===== src/rtl/crc_tx_arbiter.sv =====
// Purpose: round-robin arbiter feeding one token (CRC5) or serial data (CRC16) packet into a CRC encoder.
// Latency: grant decided in IDLE, START one cycle later, one bit per accepted STREAM cycle, DRAIN >= 2 cycles, DONE 1 cycle.
// Backpressure: tx_pause freezes the token shifter and deasserts dat_ready; data underrun is forwarded as crc_pause_out.
module crc_tx_arbiter (
  input  logic        clk,
  input  logic        rst_L,
  input  logic        tok_req,
  input  logic [10:0] tok_data,
  output logic        tok_gnt,
  output logic        tok_done,
  input  logic        dat_req,
  input  logic        dat_valid,
  input  logic        dat_bit,
  input  logic        dat_last,
  output logic        dat_ready,
  output logic        dat_gnt,
  output logic        dat_done,
  input  logic        tx_pause,
  output logic        crc_inb,
  output logic        crc_recving,
  output logic        crc_pkttype,
  output logic        crc_start,
  output logic        crc_pause_out,
  input  logic        crc_sending,
  output logic        drain_err
);

  typedef enum logic [2:0] {
    S_IDLE   = 3'd0,
    S_START  = 3'd1,
    S_STREAM = 3'd2,
    S_DRAIN  = 3'd3,
    S_DONE   = 3'd4
  } state_t;

  // Drain gives up after this many cycles with the encoder still busy.
  localparam logic [4:0] DRAIN_LIMIT = 5'd24;
  // Index of the final token bit (11 bits, counted from zero).
  localparam logic [3:0] TOK_LAST_IDX = 4'd10;

  state_t      state_q, state_d;
  logic        gnt_tok_q, gnt_tok_d;     // 1: token owns the encoder, 0: data
  logic        last_tok_q, last_tok_d;   // 1: token was granted most recently
  logic [10:0] shift_q, shift_d;
  logic [3:0]  bit_cnt_q, bit_cnt_d;
  logic [4:0]  drain_cnt_q, drain_cnt_d;
  logic        drain_err_q, drain_err_d;

  logic        busy;
  logic        strm_dat;
  logic        underrun;

  // State and datapath registers, synchronous active-low reset.
  always_ff @(posedge clk) begin
    if (!rst_L) begin
      state_q     <= S_IDLE;
      gnt_tok_q   <= 1'b0;
      last_tok_q  <= 1'b0;
      shift_q     <= '0;
      bit_cnt_q   <= '0;
      drain_cnt_q <= '0;
      drain_err_q <= 1'b0;
    end else begin
      state_q     <= state_d;
      gnt_tok_q   <= gnt_tok_d;
      last_tok_q  <= last_tok_d;
      shift_q     <= shift_d;
      bit_cnt_q   <= bit_cnt_d;
      drain_cnt_q <= drain_cnt_d;
      drain_err_q <= drain_err_d;
    end
  end

  // Next-state: arbitration, bit streaming and drain supervision.
  always_comb begin
    state_d     = state_q;
    gnt_tok_d   = gnt_tok_q;
    last_tok_d  = last_tok_q;
    shift_d     = shift_q;
    bit_cnt_d   = bit_cnt_q;
    drain_cnt_d = drain_cnt_q;
    drain_err_d = drain_err_q;

    case (state_q)
      S_IDLE: begin
        if (tok_req || dat_req) begin
          // On a tie the side that did not win last time takes the grant.
          gnt_tok_d = (tok_req && dat_req) ? ~last_tok_q : tok_req;
          shift_d   = tok_data;
          bit_cnt_d = '0;
          state_d   = S_START;
        end
      end

      S_START: begin
        state_d = S_STREAM;
      end

      S_STREAM: begin
        if (gnt_tok_q) begin
          if (!tx_pause) begin
            shift_d   = {1'b0, shift_q[10:1]};
            bit_cnt_d = bit_cnt_q + 4'd1;
            if (bit_cnt_q == TOK_LAST_IDX) begin
              drain_cnt_d = '0;
              state_d     = S_DRAIN;
            end
          end
        end else if (dat_valid && !tx_pause && dat_last) begin
          drain_cnt_d = '0;
          state_d     = S_DRAIN;
        end
      end

      S_DRAIN: begin
        // Counts regardless of tx_pause; normal exit takes priority over timeout.
        drain_cnt_d = drain_cnt_q + 5'd1;
        if ((drain_cnt_q != 5'd0) && !crc_sending) begin
          state_d = S_DONE;
        end else if (drain_cnt_d == DRAIN_LIMIT) begin
          drain_err_d = 1'b1;
          state_d     = S_DONE;
        end
      end

      S_DONE: begin
        last_tok_d = gnt_tok_q;
        state_d    = S_IDLE;
      end

      default: begin
        state_d = S_IDLE;
      end
    endcase
  end

  // Outputs decoded from the current state and the latched grant.
  always_comb begin
    busy     = (state_q != S_IDLE);
    strm_dat = (state_q == S_STREAM) && !gnt_tok_q;
    underrun = strm_dat && !dat_valid;

    tok_gnt     = busy && gnt_tok_q;
    dat_gnt     = busy && !gnt_tok_q;
    tok_done    = (state_q == S_DONE) && gnt_tok_q;
    dat_done    = (state_q == S_DONE) && !gnt_tok_q;

    crc_start   = (state_q == S_START);
    crc_recving = (state_q == S_START) || (state_q == S_STREAM);
    crc_pkttype = !gnt_tok_q &&
                  ((state_q == S_START) || (state_q == S_STREAM) || (state_q == S_DRAIN));
    crc_inb     = (state_q == S_STREAM) && (gnt_tok_q ? shift_q[0] : dat_bit);

    dat_ready     = strm_dat && !tx_pause;
    crc_pause_out = busy && (state_q != S_DONE) && (tx_pause || underrun);
    drain_err     = drain_err_q;
  end

endmodule

===== config.mk =====
export PLATFORM = ihp-sg13g2
export DESIGN_NAME = crc_tx_arbiter
export DESIGN_NICKNAME = d
export VERILOG_FILES = /design/src/rtl/crc_tx_arbiter.sv
export SDC_FILE = /design/constraint.sdc
export NUM_CORES = 1
export LEC_CHECK = 0
export BUFFER_PORTS_ARGS = -buffer_cell sg13g2_buf_2
export CORE_MARGIN = 20
export CORE_UTILIZATION = 56
export DETAILED_ROUTE_END_ITERATION = 16
export PLACE_DENSITY_LB_ADDON = 0.2
export SETUP_SLACK_MARGIN = 0.4
export SKIP_LAST_GASP = 1
export SLEW_MARGIN = 20
export SYNTH_ARGS = -nofsm -noshare
export SYNTH_HDL_FRONTEND = slang
export SYNTH_SLANG_ARGS = --single-unit
export TNS_END_PERCENT = 20

===== constraint.sdc =====
create_clock -name clk -period 2 [get_ports clk]
set_input_delay 0.1 -clock clk [delete_from_list [all_inputs] [get_ports clk]]
set_output_delay 0.1 -clock clk [all_outputs]
set_load 0.01 [all_outputs]

===== ihp-sg13g2_excerpts/config.mk =====
# From ihp-sg13g2/config.mk (excerpt)
# A value set with ?= is a default, which the design's own settings replace.
export DONT_USE_CELLS += \
sg13g2_lgcp_1 \
sg13g2_sighold \
sg13g2_slgcp_1 \
sg13g2_dfrbp_2
export CORE_MARGIN ?= 17.5
export PLACE_DENSITY ?= 0.65
export MIN_ROUTING_LAYER    ?= Metal2
export MAX_ROUTING_LAYER    ?= Metal5

===== ihp-sg13g2_excerpts/tech.lef =====
# From ihp-sg13g2/lef/sg13g2_tech.lef (excerpt)
LAYER Metal2
  TYPE ROUTING ;
  DIRECTION VERTICAL ;
  PITCH 0.48 ;
  WIDTH 0.20 ;
END Metal2
LAYER Metal3
  TYPE ROUTING ;
  DIRECTION HORIZONTAL ;
  PITCH 0.42 ;
  WIDTH 0.20 ;
END Metal3
LAYER Metal4
  TYPE ROUTING ;
  DIRECTION VERTICAL ;
  PITCH 0.48 ;
  WIDTH 0.20 ;
END Metal4
LAYER Metal5
  TYPE ROUTING ;
  DIRECTION HORIZONTAL ;
  PITCH 0.42 ;
  WIDTH 0.20 ;
END Metal5
# From ihp-sg13g2/lef/sg13g2_stdcell.lef (excerpt)
SITE CoreSite
  CLASS CORE ;
  SIZE 0.48 BY 3.78 ;
END CoreSite

===== ihp-sg13g2_excerpts/setRC.tcl =====
# From ihp-sg13g2/setRC.tcl (excerpt)
# Resistance in kohm and capacitance in pF, per um of wire. Final timing uses extracted values instead.
set_layer_rc -layer Metal2 -resistance 2.53519E-03 -capacitance 1.69121E-04
set_layer_rc -layer Metal3 -resistance 1.54329E-03 -capacitance 1.82832E-04
set_layer_rc -layer Metal4 -resistance 6.31424E-04 -capacitance 1.66454E-04
set_layer_rc -layer Metal5 -resistance 6.84051E-04 -capacitance 8.57431E-05
set_wire_rc -signal -resistance 2.07259E-03 -capacitance 1.73072E-04
set_wire_rc -clock -resistance 2.48603E-03 -capacitance 1.44812E-04

===== ihp-sg13g2_excerpts/cells.lib =====
/* Parts of the Liberty data used for synthesis and timing (excerpt, values as in the source). It
   holds, for a selection of cell families, the type with the most total area after synthesis of the
   first run. Some cells of the worst setup path after layout of the first run are included. Delay
   tables are given for some arcs of that path, cut to the rows and columns near its slews and
   loads. Other cells, attributes and tables are omitted. */
/* ihp-sg13g2/lib/sg13g2_stdcell_typ_1p20V_25C.lib */
library (sg13g2_stdcell_typ_1p20V_25C) {
  delay_model : table_lookup;
  capacitive_load_unit (1,pf);
  leakage_power_unit : "1pW";
  time_unit : "1ns";
  voltage_unit : "1V";
  nom_temperature : 25;
  nom_voltage : 1.2;
  operating_conditions (sg13g2_stdcell_typ_1p20V_25C) {
    process : 1;
    temperature : 25;
    voltage : 1.2;
  }
  lu_table_template (TIMING_DELAY_7x7ds1) {
    variable_1 : input_net_transition;
    variable_2 : total_output_net_capacitance;
  }
  cell (sg13g2_a21oi_1) {
    area : 9.072;
    cell_leakage_power : 114.477;
    pin (Y) {
      direction : "output";
      function : "!((A1*A2)+B1)";
    }
    pin (A1) {
      direction : "input";
      capacitance : 0.00301392;
    }
    pin (A2) {
      direction : "input";
      capacitance : 0.00304949;
    }
    pin (B1) {
      direction : "input";
      capacitance : 0.00287829;
    }
  }
  cell (sg13g2_buf_1) {
    area : 7.2576;
    pin (X) {
      direction : "output";
      function : "A";
      timing () {
        related_pin : "A";
        timing_sense : positive_unate;
        timing_type : combinational;
        cell_rise (TIMING_DELAY_7x7ds1) {
          index_1 ("0.0186, 0.0966, 0.174, 0.3294");
          index_2 ("0.001, 0.0234, 0.039");
          values ( \
            "0.0497009, 0.115315, 0.158891", \
            "0.0829743, 0.149228, 0.192875", \
            "0.103788, 0.170779, 0.214343", \
            "0.132908, 0.202704, 0.246186" \
          );
        }
      }
    }
    pin (A) {
      direction : "input";
      capacitance : 0.00226339;
    }
  }
  cell (sg13g2_buf_2) {
    area : 9.072;
    pin (X) {
      direction : "output";
      function : "A";
      timing () {
        related_pin : "A";
        timing_sense : positive_unate;
        timing_type : combinational;
        cell_rise (TIMING_DELAY_7x7ds1) {
          index_1 ("0.0966, 0.174");
          index_2 ("0.001, 0.0468, 0.078");
          values ( \
            "0.0935084, 0.164723, 0.20844", \
            "0.117733, 0.190429, 0.234213" \
          );
        }
      }
    }
    pin (A) {
      direction : "input";
      capacitance : 0.00261926;
    }
  }
  cell (sg13g2_dfrbpq_1) {
    area : 48.9888;
    cell_leakage_power : 510.516;
    pin (Q) {
      direction : "output";
      function : "IQ";
      timing () {
        related_pin : "CLK";
        timing_sense : non_unate;
        timing_type : rising_edge;
        cell_rise (TIMING_DELAY_7x7ds1) {
          index_1 ("0.0186, 0.0966, 0.174");
          index_2 ("0.001, 0.0234, 0.039, 0.0648");
          values ( \
            "0.156312, 0.221556, 0.264872, 0.336742", \
            "0.193883, 0.259702, 0.303134, 0.374646", \
            "0.219552, 0.28525, 0.328671, 0.400172" \
          );
        }
      }
    }
    pin (CLK) {
      direction : "input";
      capacitance : 0.00276968;
    }
    pin (D) {
      direction : "input";
      capacitance : 0.00141962;
    }
    pin (RESET_B) {
      direction : "input";
      capacitance : 0.00508666;
    }
    ff (IQ,IQN) {
      clear : "RESET_B'";
      clocked_on : "CLK";
      next_state : "D";
    }
  }
  cell (sg13g2_nand2b_1) {
    area : 9.072;
    pin (Y) {
      direction : "output";
      function : "!(!A_N*B)";
      timing () {
        related_pin : "B";
        timing_sense : negative_unate;
        timing_type : combinational;
        cell_fall (TIMING_DELAY_7x7ds1) {
          index_1 ("0.0966, 0.174");
          index_2 ("0.001, 0.0234, 0.039, 0.0648");
          values ( \
            "0.0611691, 0.167966, 0.232847, 0.338875", \
            "0.0754259, 0.198831, 0.266945, 0.37446" \
          );
        }
      }
    }
    pin (A_N) {
      direction : "input";
      capacitance : 0.00224218;
    }
    pin (B) {
      direction : "input";
      capacitance : 0.00302537;
    }
  }
  cell (sg13g2_nand3_1) {
    area : 9.072;
    cell_leakage_power : 87.1848;
    pin (Y) {
      direction : "output";
      function : "!(A*B*C)";
    }
    pin (A) {
      direction : "input";
      capacitance : 0.00287977;
    }
    pin (B) {
      direction : "input";
      capacitance : 0.00300949;
    }
    pin (C) {
      direction : "input";
      capacitance : 0.00297917;
    }
  }
  cell (sg13g2_nor4_1) {
    area : 10.8864;
    pin (Y) {
      direction : "output";
      function : "!(A+B+C+D)";
      timing () {
        related_pin : "D";
        timing_sense : negative_unate;
        timing_type : combinational;
        cell_rise (TIMING_DELAY_7x7ds1) {
          index_1 ("0.174, 0.3294");
          index_2 ("0.001, 0.0234, 0.039");
          values ( \
            "0.114737, 0.393262, 0.577371", \
            "0.142229, 0.450934, 0.636209" \
          );
        }
      }
    }
    pin (A) {
      direction : "input";
      capacitance : 0.00298675;
    }
    pin (B) {
      direction : "input";
      capacitance : 0.003003;
    }
    pin (C) {
      direction : "input";
      capacitance : 0.00297233;
    }
    pin (D) {
      direction : "input";
      capacitance : 0.00283259;
    }
  }
  cell (sg13g2_o21ai_1) {
    area : 9.072;
    cell_leakage_power : 126.64;
    pin (Y) {
      direction : "output";
      function : "!((A1+A2)*B1)";
    }
    pin (A1) {
      direction : "input";
      capacitance : 0.00337155;
    }
    pin (A2) {
      direction : "input";
      capacitance : 0.0033406;
    }
    pin (B1) {
      direction : "input";
      capacitance : 0.00320963;
    }
  }
}

After elaboration in Yosys (flattened, before gate mapping). Index checks and enable logic that the tools add are counted. W data, S select, Z words.

Register bits after elaboration: 26. Bits in latches: 0. Memory bits (writable): 0. ROM bits: 0. Input port bits: 20. Output and inout port bits: 11. Word-level logic and storage cells: 81. Memories: 0.

Add/subtract/negate cells: 2. $mul: 0. Divide/modulo/power cells: 0. $lt $le $gt $ge: 0. Equal/unequal tests: 14. Shifts and indexed selects: 0. Multiplexer cells: 23. Bitwise logic cells: 2. Reductions and logical operators: 33.

Operators by type and width (number): $mux W11 (3); $pmux W11 S2 (1); $mux W3 (7); $mux W5 (4); $logic_and A1 B1 Y1 (15); $ne A3 B3 Y1 const B (5); $mux W4 (3); $pmux W3 S4 (1); $pmux W5 S2 (1); $pmux W4 S2 (1); $reduce_and A4 Y1 (2); $eq A3 B2 Y1 const B (2); $ne A2 B2 Y1 const B (3); $add A5 B1 Y5 const B (1); $eq A5 B5 Y1 const B (1); $reduce_and A5 Y1 (1); $reduce_bool A5 Y1 (1); $add A4 B1 Y4 const B (1); $eq A4 B4 Y1 const B (1); $logic_not A1 Y1 (4); $logic_or A1 B1 Y1 (4); $reduce_bool A2 Y1 (2); $eq A3 B1 Y1 const B (1); $eq A3 B3 Y1 const B (1); other kinds (6) (8).

Depth between registers and ports, before layout. Gate-level depths: netlist of the first run.

Depth in word-level cells: 6. Gate-level depth with buffers: 6.

Least setup slack after synthesis of the first run. OpenSTA, ideal clock, no wires.

Kind: register to register. From: register state_q[1]. To: register bit_cnt_q[1]. Setup time: 0.122 ns. Data arrival time: 0.765 ns. Data required time: 1.878 ns. Path slack: 1.113 ns. Cell stages (with the launch flop): 6. Buffers on the path: 1. Period minus slack after synthesis: 0.887 ns. Path through: dfrbpq_1 -> inv_1 -> mux2_1 -> buf_4 -> nor3_2 -> mux2_1.

Longest elaborated chain between the ends: 3. Elaborated cells on any way between the ends: 8. Those cells by class: 4 x eq/ne; 1 x mux; 3 x reduce/logical.

RTL lines: start, declared (RTL line 41) `state_t state_q, state_d;`; start signal, assigned (RTL line 64) `state_q <= state_d;`; $eq A3 B2 Y1 or $logic_not A3 Y1 (tied branches) (RTL line 84) `case (state_q)`; $ne A2 B2 Y1 (no line) or $reduce_bool A2 Y1 (tied branches); $reduce_and A4 Y1 (no line); end signal, assigned (RTL line 68) `bit_cnt_q <= bit_cnt_d;`; end, declared (RTL line 45) `logic [3:0] bit_cnt_q, bit_cnt_d;`.

Parallel ways exist; a longest one is shown, timed or not. A chain may end at the register's enable or synchronous reset.

Final worst setup path of the first run.
From: register state_q[1]. To: output port dat_ready.

Longest elaborated chain between the ends: 3.

RTL lines: $eq A3 B2 Y1 (RTL line 140) `strm_dat = (state_q == S_STREAM) && !gnt_tok_q;`; $logic_and A1 B1 Y1 (RTL line 140); $logic_and A1 B1 Y1 (RTL line 154) `dat_ready = strm_dat && !tx_pause;`; end, declared (RTL line 15) `output logic dat_ready,`.

No other way between the ends.

The excerpt's cells in the synthesized netlist of the first run.
Instances and area: dfrbpq_1 (number 26, area 1273.7 um2); o21ai_1 (number 25, area 226.8 um2); nand3_1 (number 21, area 190.5 um2); a21oi_1 (number 14, area 127.0 um2); buf_1 (number 5, area 36.3 um2); nand2b_1 (number 4, area 36.3 um2); nor4_1 (number 3, area 32.7 um2); buf_2 (number 2, area 18.1 um2); types not in the excerpt (28) (number 101, area 1025.1 um2); total (number 201, area 2966.5 um2).

Slew, load and delay along the final worst setup path of the first run. Extracted parasitics: loads include the wires, and delays are computed at the effective capacitance, not at the whole load.

Kind: register to output. Launch clock arrival: 0.1942 ns.

Arc by arc: dfrbpq_1 (arc CLK -> Q, edge in and out rise -> rise, input wire delay 0.0000 ns, input transition 0.0480 ns, output load 0.0250 pF, cell delay 0.2403 ns); buf_1 (arc A -> X, edge in and out rise -> rise, input wire delay 0.0001 ns, input transition 0.1073 ns, output load 0.0263 pF, cell delay 0.1602 ns); nand2b_1 (arc B -> Y, edge in and out rise -> fall, input wire delay 0.0003 ns, input transition 0.1136 ns, output load 0.0345 pF, cell delay 0.2212 ns); nor4_1 (arc D -> Y, edge in and out fall -> rise, input wire delay 0.0002 ns, input transition 0.2074 ns, output load 0.0046 pF, cell delay 0.1665 ns); buf_2 (arc A -> X, edge in and out rise -> rise, input wire delay 0.0000 ns, input transition 0.1586 ns, output load 0.0139 pF, cell delay 0.1332 ns).

Data arrival time: 1.1166 ns. Data required time: 1.9000 ns. Path slack: 0.7834 ns.

==> impl_results.md, run 1 <==
- Status: finished, final reports clean
- Clk buf depth: 2
- Startpoint Class: flip-flop
- Placed cell area: 3350 um2
- Synth top area share: 42.9%
- Leakage: 106 nW
- Resized cells post-CTS: 0
- Highest routed layer: Metal4
- Die Wd: 113 um
- Worst hold slack: 0.0701 ns
- Fin util: 69.5%
- Fin nets: 285
- Port Buf Inserts: 30
- Grt total ovfl: 0
- Post-synthesis mux area share: 1.22%
- Flops & latches, synth: 26
- Wirelength per Cell: 20.1 um
- Design Area, Final: 3430 um2
- Crit path largest cell delay: 0.24 ns
- Vias per inst: 5.59
- All-layer global routing usage: 6.15%
- Clock skew: 0.00542 ns
- Largest net degree at the start of global routing: 9
- CP Class: reg2out
- Max-fanout violation count: 0
- Worst path arrival time: 1.12 ns
- Starting DRT DRC Count: 51
- Final period util: 60.8%
- Least-Margin Pin Slew: 0.308 ns
- Final GP Congestion: 0.507
- Synth Instances: 201
- Post-Route WL: 5340 um
- Post-synth top area cell: dfrbpq_1
- Pre-CTS setup slack: 0.903 ns
- Syn avg cell area: 14.8 um2
- Area growth, synth to finish: 15.6%
- Clock tree sinks: 26
- Starting Density: 60.2%
- Hold-critical path depth: 3
- # Post-CTS Setup Buffers: 0
- YS warnings: 1
- Final Hold Viols: 0
- Netlist cell types: 36
- Later-pin clock latency in the skew report: 0.20 ns
- Hpwl dp: 4250 um
- Share of cells above drive strength 1: 16.6%
- CTS tree: done
- Crit-path max FO: 6
- Die Footprint: 12,700 um2
- Compound-gate portion of the synthesized area: 14.1%
- Die extent in y: 113 um
- Final setup vio count: 0
- WL Metal3: 2440 um
- Required time worst endpoint: 1.90 ns
- Min Clock Period, post-route: 1.22 ns
- Simple-gate share of the synthesized area: 33.2%
- Max_slew headroom: 87.7%
- R2R cell count: 5
- Fillcell total: 274
- Antenna violations before repair: 0
- DRC: 0
- Max-cap viol count: 0
- CP Capture Type: output pin
- Core footprint: 4930 um2
- Largest family of logic cells by synthesized area: simple AND/OR/NAND/NOR gates
- XOR/XNOR Fraction of Synth Area: 0.489%
- Post-Layout Cell Count: 265
- Diode count: 0
- Htree depth: 2
- Vias in the first global route: 1,542
- CTS Hold Buffers Added: 0
- PD cells: 336 nW/um2
- Area contributors post-synth: dfrbpq_1 (43%), o21ai_1 (7.6%), nand3_1 (6.4%)
- Routed wl Metal4: 117 um
- Critical-path top delay cell: dfrbpq_1
- Peak supply drop: 4170 uV
- RSZ-0062 raised after global routing: false
- Placed insts: 258
- CP Cell Sequence: buf_1, nand2b_1, nor4_1, buf_2
- Post-route ant nets: 0
- Row count: 18
- Pins over their slew limit: 0
- Via count: 1,481
- Tap cells: 0
- Drt pass-1 iters: 4
- Seq/Total Area, Yosys: 42.9%
- TritonCTS Buffers: 5
- Post-synthesis cell area: 2970 um2
- Max Clock Freq: 822 MHz
- Clock slew at reported path FFs: 0.05 ns
- Top Ports: 31
- Metal2 WL: 2780 um
- Clock Tree Root: buf_4
- Min-Delay Path Class: in2reg
- Tot Pwr: 1.15 mW
- First-pass GRT wire length: 8750 um
- Final setup TNS: 0 ns
- PnR worst setup slack: 0.783 ns
-- per-layer routing --
| metal | vias to the layer above | global-route usage [%] |
|---|---|---|
| Metal1 | 817 | - |
| Metal2 | 644 | 15.1 |
| Metal3 | 20 | 10.1 |
| Metal4 | 0 | 0 |
| Metal5 | - | 0 |
-- cell usage after synthesis (all sizes together) --
library cell,number
or3,3
nor2,17
inv,10
and4,2
or4,1
nand2b,5
mux2,2
nand3,21
nor4,5
nand2,19
a21o,2
tiehi,1
xnor2,1
o21ai,25
nand3b,2
dfrbpq,26
a221oi,1
nand4,2
or2,2
a22oi,1
and2,14
nor2b,1
buf,12
nor3,10
and3,1
a21oi,15
-- cell families after synthesis --
logic type / count (synthesis)
XOR/XNOR: 1
multiplexers: 2
AO/OA/AOI/OAI: 44
buffers and inverters: 22
flip-flops: 26
AND/OR/NAND/NOR: 105
other: 1
-- area by class of cell --
cell class | count | area, um2 | area share (%)
clock inverter | 2 | 10.9 | 0.317
tie | 26 | 189 | 5.50
multi-input combinational | 152 | 1460 | 42.4
timing repair buffer | 44 | 374 | 10.9
inverter | 10 | 54.4 | 1.59
sequential | 26 | 1270 | 37.1
clock buffer | 5 | 72.6 | 2.12
-- worst max-delay path: cells and delay by family, from the launching register on --
family | cells | cell delay [ns]
buffers and inverters | 2 | 0.29
DFF | 1 | 0.24
and+or+nand+nor | 2 | 0.39
-- placed cells by master, fill, tap and decap left out --
cell	Yosys	routed
a21o_1	2	2
a21oi_1	14	14
a21oi_2	1	1
a221oi_1	1	1
a22oi_1	1	1
and2_1	14	14
and3_1	1	1
and4_1	1	1
and4_2	1	1
buf_1	5	14
buf_2	2	30
buf_4	2	5
dfrbpq_1	26	26
inv_1	10	12
mux2_1	2	2
nand2_1	19	19
nand2b_1	4	4
nand2b_2	1	1
nand3_1	21	21
nand3b_1	2	2
nand4_1	2	2
nor2_1	14	14
nor2_2	3	3
nor2b_1	1	1
nor3_1	9	9
nor3_2	1	1
nor4_1	3	3
nor4_2	2	2
o21ai_1	25	25
or2_1	2	2
or3_1	3	3
or4_1	1	1
tiehi	1	26
xnor2_1	1	1
-- worst paths after layout --
kind | from | to | slack, ns
min reg2reg | shift_q[10]$_SDFFE_PN0P_ | shift_q[10]$_SDFFE_PN0P_ | 0.32
max reg2reg | state_q[2]$_SDFFE_PN0P_ | shift_q[10]$_SDFFE_PN0P_ | 0.90
max | state_q[1]$_SDFFE_PN0P_ | dat_ready | 0.78
min | tok_data[10] | shift_q[10]$_SDFFE_PN0P_ | 0.07
-- state kept, by name, indices dropped and copies added (netlist names) --
| signal | flops |
|---|---|
| shift_q | 11 |
| drain_err | 1 |
| bit_cnt_q | 4 |
| state_q | 3 |
| drain_cnt_q | 5 |
| last_tok_q | 1 |
| gnt_tok_q | 1 |
-- power by group --
part	internal [mW]	switching, mW	total, mW
combinational	0.0699	0.111	0.181
sequential	0.746	0.0147	0.760
clock	0.0956	0.114	0.209
Power figures use the tool's default switching activity.
==> inputs of run 2 (changes only) <==
==> constraint.sdc (replaced) <==
create_clock -name clk -period 1.2 [get_ports clk]
set_input_delay 0.06 -clock clk [delete_from_list [all_inputs] [get_ports clk]]
set_output_delay 0.06 -clock clk [all_outputs]
set_load 0.01 [all_outputs]
==> impl_results.md, run 2 (synthesized netlist as in run 1, its figures left out) <==
- Fin nets: 320 (+12%)
- Max_slew headroom: 90.6% (+2.9 points)
- Commonest non-fill, non-tap cell in the layout: buf_1
- Die Wd: 113 um (unchanged)
- Crit-path max FO: 6 (unchanged)
- Final Hold Viols: 0 (unchanged)
- Critical-path top delay cell: dfrbpq_1
- Clock slew at reported path FFs: 0.05 ns (about the same)
- Tap cells: 0 (unchanged)
- CP Buf/Inv Count: 0 (-2)
- Least-Margin Pin Slew: 0.236 ns (-0.0723 ns)
- CTS Hold Buffers Added: 0 (unchanged)
- Die extent in y: 113 um (unchanged)
- Antenna violations before repair: 0 (unchanged)
- CP Capture Type: flip-flop
- Clock skew: 0.00748 ns (+0.00206 ns)
- Crit path largest cell delay: 0.24 ns (about the same)
- Max FFs per register: 11 (unchanged)
- Most flops, register: shift_q
- Final setup TNS: 0 ns (unchanged)
- Final period util: 83.7%
- Die Footprint: 12,700 um2 (unchanged)
- CTS tree: done
- Wirelength per Cell: 23.0 um (+14%)
- Sw Pwr: 0.470 mW (+96%)
- Pins over their slew limit: 0 (unchanged)
- FF-to-FF setup slack: 0.20 ns (-0.70 ns)
- Worst path arrival time: 1.05 ns (-0.07 ns)
- CP Class: reg2reg
- Max Clock Freq: 996 MHz
- Post-route ant nets: 0 (unchanged)
- CP Depth: 4 (unchanged)
- First-pass GRT wire length: 9850 um (+13%)
- R2R cell count: 4 (-1)
- Vias in the first global route: 1,684 (+9.2%)
- Reg power frac: 60.6% (-5.5 points)
- Post-Route WL: 6910 um (+29%)
- Port Buf Inserts: 30 (unchanged)
- Startpoint Class: flip-flop
- Starting Density: 60.2% (unchanged)
- Leakage: 86.2 nW (-19%)
- Min Clock Period, post-route: 1.00 ns
- Later-pin clock latency in the skew report: 0.20 ns (about the same)
- Hpwl dp: 4170 um (-1.9%)
- Diode count: 0 (unchanged)
- Tot Pwr: 2.09 mW (+82%)
- Part of the power in the clock network: 17.0% (-1.2 points)
- Min-Delay Path Class: in2reg
- Row count: 18 (unchanged)
- Status: finished, final reports clean
- Top Ports: 31 (unchanged)
- Via count: 1,777 (+20%)
- Cell family with most CP delay: compound AO/OA/AOI/OAI gates
- Final GP Congestion: 0.514 (+1.3%)
- Leading registers by flop count: shift_q: 11 flops, drain_cnt_q: 5 flops, bit_cnt_q: 4 flops
- Max-cap viol count: 0 (unchanged)
- Peak supply drop: 6060 uV (+45%)
- Logic gate share of total power: 22.4% (+6.7 points)
- Core footprint: 4930 um2 (unchanged)
- TritonCTS Buffers: 5 (unchanged)
- Switching Share: 22.5% (+1.6 points)
- Final setup vio count: 0 (unchanged)
- DRC: 0 (unchanged)
- Clk buf depth: 2 (unchanged)
- Grt total ovfl: 0 (unchanged)
- Drt pass-1 iters: 4 (unchanged)
- Starting DRT DRC Count: 133 (+160%)
- RSZ-0062 raised after global routing: true
- All-layer global routing usage: 6.85% (+0.70 points)
- Int Power: 1.62 mW (+78%)
- PD cells: 525 nW/um2 (+57%)
- Max-fanout violation count: 0 (unchanged)
- Clock tree sinks: 26 (unchanged)
- Clock Tree Root: buf_4
- Vias per inst: 5.92 (+6.0%)
- Required time worst endpoint: 1.25 ns (-0.65 ns)
- Most frequent cells in the layout: buf_1 (35), buf_2 (33), tiehi (26), o21ai_1 (25), nand3_1 (21)
- Share of cells above drive strength 1: 29.3% (+13 points)
- Area growth, synth to finish: 34.4%
- Largest net degree at the start of global routing: 9 (unchanged)
- Hold-critical path depth: 3 (unchanged)
- CP Cell Sequence: nor4_2, o21ai_1, a21o_1, a221oi_1
- Htree depth: 2 (unchanged)
-- run 2: layout make-up --
type | instances | area [um2]
clock buffer | 5 | 72.6
clock inverter | 2 | 10.9
fill | 202 | 945
inverter | 10 | 61.7
multi-input combinational | 152 | 1570
sequential | 26 | 1280
tie | 26 | 189
timing repair buffer | 79 | 795
-- run 2: metal layers --
layer / wire length [um] / part of all wire, % / global-route usage, % / vias up
Metal1: - / - / - / 888
Metal2: 3400 / 49 / 17.6 / 786
Metal3: 2840 / 41 / 10.7 / 103
Metal4: 676 / 9.8 / 0 / 0
Metal5: 0 / 0 / 0 / -
-- run 2: repair_timing --
action | in CTS | in global routing
pin swaps | 5 | 16
setup buffers | 15 | 15
resized for setup | 32 | 24
setup endpoints to repair | 36 | 36
-- run 2: worst register-to-register path: stages, from the launching register on --
cell and delay, ns:
dfrbpq_1 0.24, nor4_2 0.16, o21ai_1 0.14, a21o_1 0.15
a221oi_1 0.16
-- run 2: final timing paths --
kind | start | end
max | drain_cnt_q[2]$_SDFFE_PN0P_ | state_q[0]$_SDFFE_PN0P_
min | tok_data[10] | shift_q[10]$_SDFFE_PN0P_
max reg2reg | drain_cnt_q[2]$_SDFFE_PN0P_ | state_q[0]$_SDFFE_PN0P_
min reg2reg | shift_q[10]$_SDFFE_PN0P_ | shift_q[10]$_SDFFE_PN0P_
-- run 2: stage by stage --
stage | hold WS [ns] | util (%) | setup WS [ns] | instance area [um2] | instances
2_1_floorplan | 0.156 | - | 0.347 | 3150 | 226
3_3_place_gp | 0.228 | 68.7 | 0.163 | 3390 | 263
3_5_place_dp | 0.226 | 68.7 | 0.170 | 3390 | 263
4_1_cts | 0.0185 | 76.0 | 0.226 | 3750 | 285
5_1_grt | 0.0272 | 80.8 | 0.130 | 3990 | 300
6_report | 0.0330 | 80.8 | 0.196 | 3990 | 300
-- run 2: power by group through the flow --
stage	Sequential [mW]	Clock [mW]	Combinational, mW
final	1.27	0.357	0.468
after global routing	1.27	0.392	0.505
after CTS	1.27	0.357	0.390
after detailed placement	1.28	0	0.310
after global placement	1.28	0	0.309
after floorplan	1.28	0	0.234
==> inputs of run 3 (changes only) <==
--- a/config.mk
+++ b/config.mk
@@ -5,9 +5,10 @@
 export SDC_FILE = /design/constraint.sdc
 export NUM_CORES = 1
 export LEC_CHECK = 0
+export ABC_AREA = 1
 export BUFFER_PORTS_ARGS = -buffer_cell sg13g2_buf_2
 export CORE_MARGIN = 20
-export CORE_UTILIZATION = 56
+export CORE_UTILIZATION = 50
 export DETAILED_ROUTE_END_ITERATION = 16
 export PLACE_DENSITY_LB_ADDON = 0.2
 export SETUP_SLACK_MARGIN = 0.4
==> constraint.sdc (replaced) <==
create_clock -name clk -period 0.9 [get_ports clk]
set_input_delay 0.045 -clock clk [delete_from_list [all_inputs] [get_ports clk]]
set_output_delay 0.045 -clock clk [all_outputs]
set_load 0.01 [all_outputs]
==> impl_results.md, run 3 <==
- Status: complete, but fails checks
- Leading registers by flop count: shift_q: 11 flops, drain_cnt_q: 5 flops, bit_cnt_q: 4 flops
- Commonest cells post-synth: a21oi_1 (37), nand2_1 (34), dfrbpq_1 (26), nor2_1 (23)
- FF-to-FF setup slack: -0.17 ns (-0.37 ns)
- Starting DRT DRC Count: 44 (-67%)
- Netlist cell types: 24 (-33%)
- Min Clock Period, post-route: 1.07 ns (+0.0665 ns)
- Max Clock Freq: 934 MHz (-6.2%)
- CTS tree: done
- Worst path arrival time: 1.14 ns (+0.09 ns)
- Starting Density: 52.6% (-7.5 points)
- Die Footprint: 13,300 um2 (+4.4%)
- Top Ports: 31 (unchanged)
- Post-synth top area cell: dfrbpq_1
- Max-fanout violation count: 0 (unchanged)
- Pins over their slew limit: 0 (unchanged)
- Failing checks: negative setup slack
- Clock tree sinks: 26 (unchanged)
- First-pass GRT wire length: 9460 um (-3.9%)
- Final setup vio count: 28 (+28)
- Antenna violations before repair: 0 (unchanged)
- TritonCTS Buffers: 5 (unchanged)
- Min-Delay Path Class: in2reg
- Area growth, synth to finish: 33.9%
- Leakage: 116 nW (+35%)
- Drt pass-1 iters: 4 (unchanged)
- Final Hold Viols: 0 (unchanged)
- Hold-critical path depth: 3 (unchanged)
- All-layer global routing usage: 6.16% (-0.70 points)
- Fin nets: 338 (+5.6%)
- Final setup TNS: -3.82 ns (-3.82 ns)
- Top FF cell, synth: dfrbpq_1
- Grt total ovfl: 0 (unchanged)
- CP Class: reg2reg
- Commonest non-fill, non-tap cell in the layout: buf_2
- Core footprint: 5380 um2 (+9.1%)
- Peak supply drop: 9780 uV (+61%)
- R2R cell count: 8 (+4)
- Vias in the first global route: 1,662 (-1.3%)
- Clock skew: 0.00374 ns (-0.00374 ns)
- Via count: 1,608 (-9.5%)
- Vias per inst: 5.06 (-15%)
- Least-Margin Pin Slew: 0.181 ns (-0.0548 ns)
- Most frequent cells in the layout: buf_2 (40), a21oi_1 (37), buf_1 (37), nand2_1 (33), tiehi (26)
- Post-Route WL: 5720 um (-17%)
- Share of cells above drive strength 1: 21.1% (-8.3 points)
- PnR worst setup slack: -0.171 ns (-0.366 ns)
- YS warnings: 1 (unchanged)
- Seq/Total Area, Yosys: 45.0% (+2.1 points)
- Post-synthesis cell area: 2830 um2 (-4.6%)
- Hold Path End: shift_q[10]$_SDFFE_PN0P_
- Syn avg cell area: 13.5 um2 (-8.7%)
- Die extent in y: 115 um (+2.2%)
- Final period util: 119% (+35 points)
- Max FFs per register: 11 (unchanged)
- Design Area, Final: 3790 um2 (-4.9%)
- Startpoint Class: flip-flop
- Required time worst endpoint: 0.97 ns (-0.28 ns)
- Most flops, register: shift_q
- Synth top area share: 45.0% (+2.1 points)
- Flops & latches, synth: 26 (unchanged)
- Row count: 19 (+1)
- DRC: 0 (unchanged)
- Hpwl dp: 4470 um (+7.4%)
- Synth Instances: 210 (+4.5%)
- CTS Hold Buffers Added: 0 (unchanged)
- Diode count: 0 (unchanged)
- Reg2reg start: state_q[1]$_SDFFE_PN0P_
- Crit-path max FO: 8 (+2)
- Min-delay src: tok_data[10]
- PD cells: 1140 nW/um2 (+120%)
- Post-route ant nets: 0 (unchanged)
- Wirelength per Cell: 18.0 um (-22%)
- Die Wd: 115 um (+2.2%)
- Clock Tree Root: buf_4
- Final GP Congestion: 0.565 (+10%)
- Tap cells: 0 (unchanged)
- Fillcell total: 283 (+40%)
- Area contributors post-synth: dfrbpq_1 (45%), a21oi_1 (12%), nand2_1 (8.7%)
- Port Buf Inserts: 30 (unchanged)
- Fin util: 70.5% (-10 points)
- Clock slew at reported path FFs: 0.05 ns (about the same)
- Count leader, synth: a21oi_1
- Clk buf depth: 2 (unchanged)
- RSZ-0062 raised after global routing: true
- Worst setup startpoint: state_q[1]$_SDFFE_PN0P_
- Placed cell area: 3620 um2 (+6.9%)
- Later-pin clock latency in the skew report: 0.20 ns (about the same)
- Max-cap viol count: 0 (unchanged)
- Htree depth: 2 (unchanged)
- Largest net degree at the start of global routing: 9 (unchanged)
- Worst R2R End: shift_q[6]$_SDFFE_PN0P_
- CP Capture Type: flip-flop
- Max_slew headroom: 92.8% (+2.2 points)
run 3: power by group:
part	switching [mW]	internal, mW
Combinational	0.953	0.910
Clock	0.255	0.212
Sequential	0.108	1.89
run 3: cell type report:
cell class	count	area [um2]	share of cell area (%)
Clock inverter	2	10.9	0.287
Tie cell	26	189	4.98
Sequential cell	26	1280	33.8
Inverter	18	105	2.78
Multi-Input combinational cell	158	1390	36.6
Timing Repair Buffer	83	746	19.7
Clock buffer	5	72.6	1.91
run 3: logic make-up after synthesis:
group | synth area share (%)
compound gates | 13.7
buf+inv | 6.28
flops | 45.0
other cells | 0.256
simple gates | 34.8
run 3: layer usage:
metal	vias up	GRT usage, %	wire, um
Metal1	890	-	-
Metal5	-	0	0
Metal4	0	0	52
Metal2	698	16.0	3170
Metal3	20	9.45	2490
run 3: critical path, stage by stage (launching register included):
cell      delay [ns]
dfrbpq_2        0.21
inv_2           0.04
nor3_2          0.09
buf_2           0.09
nand2_2         0.05
a21oi_2         0.15
buf_4           0.16
nand2b_1        0.06
a21oi_1         0.08
run 3: how the worst max path moves through the flow:
stage | endpoint | slack, ns
after floorplan | bit_cnt_q[3]$_SDFFE_PN0P_ | -0.10
after global placement | state_q[1]$_SDFFE_PN0P_ | -0.07
final | shift_q[6]$_SDFFE_PN0P_ | -0.17
after detailed placement | shift_q[6]$_SDFFE_PN0P_ | -0.08
after global routing | shift_q[6]$_SDFFE_PN0P_ | -0.27
after CTS | crc_pause_out | -0.16
run 3: metrics by stage:
step | instances | total power [mW] | hold slack [ns] | setup slack (ns)
6_report | 318 | 4.33 | 0.0184 | -0.171
5_1_grt | 318 | 4.59 | 0.00965 | -0.273
4_1_cts | 317 | 4.25 | 0.0146 | -0.157
3_5_place_dp | 305 | 3.72 | 0.230 | -0.0757
3_3_place_gp | 305 | 3.69 | 0.224 | -0.0675
2_1_floorplan | 235 | 3.02 | 0.129 | -0.102
run 3: what timing repair did:
action                                  in CTS  in global routing
setup buffers                                5                  1
endpoints found under the setup margin      37                 37
resized for setup                            5                  7
pin swaps                                    3                  1
cloned                                       0                  0
hold endpoints to repair                     0                  0
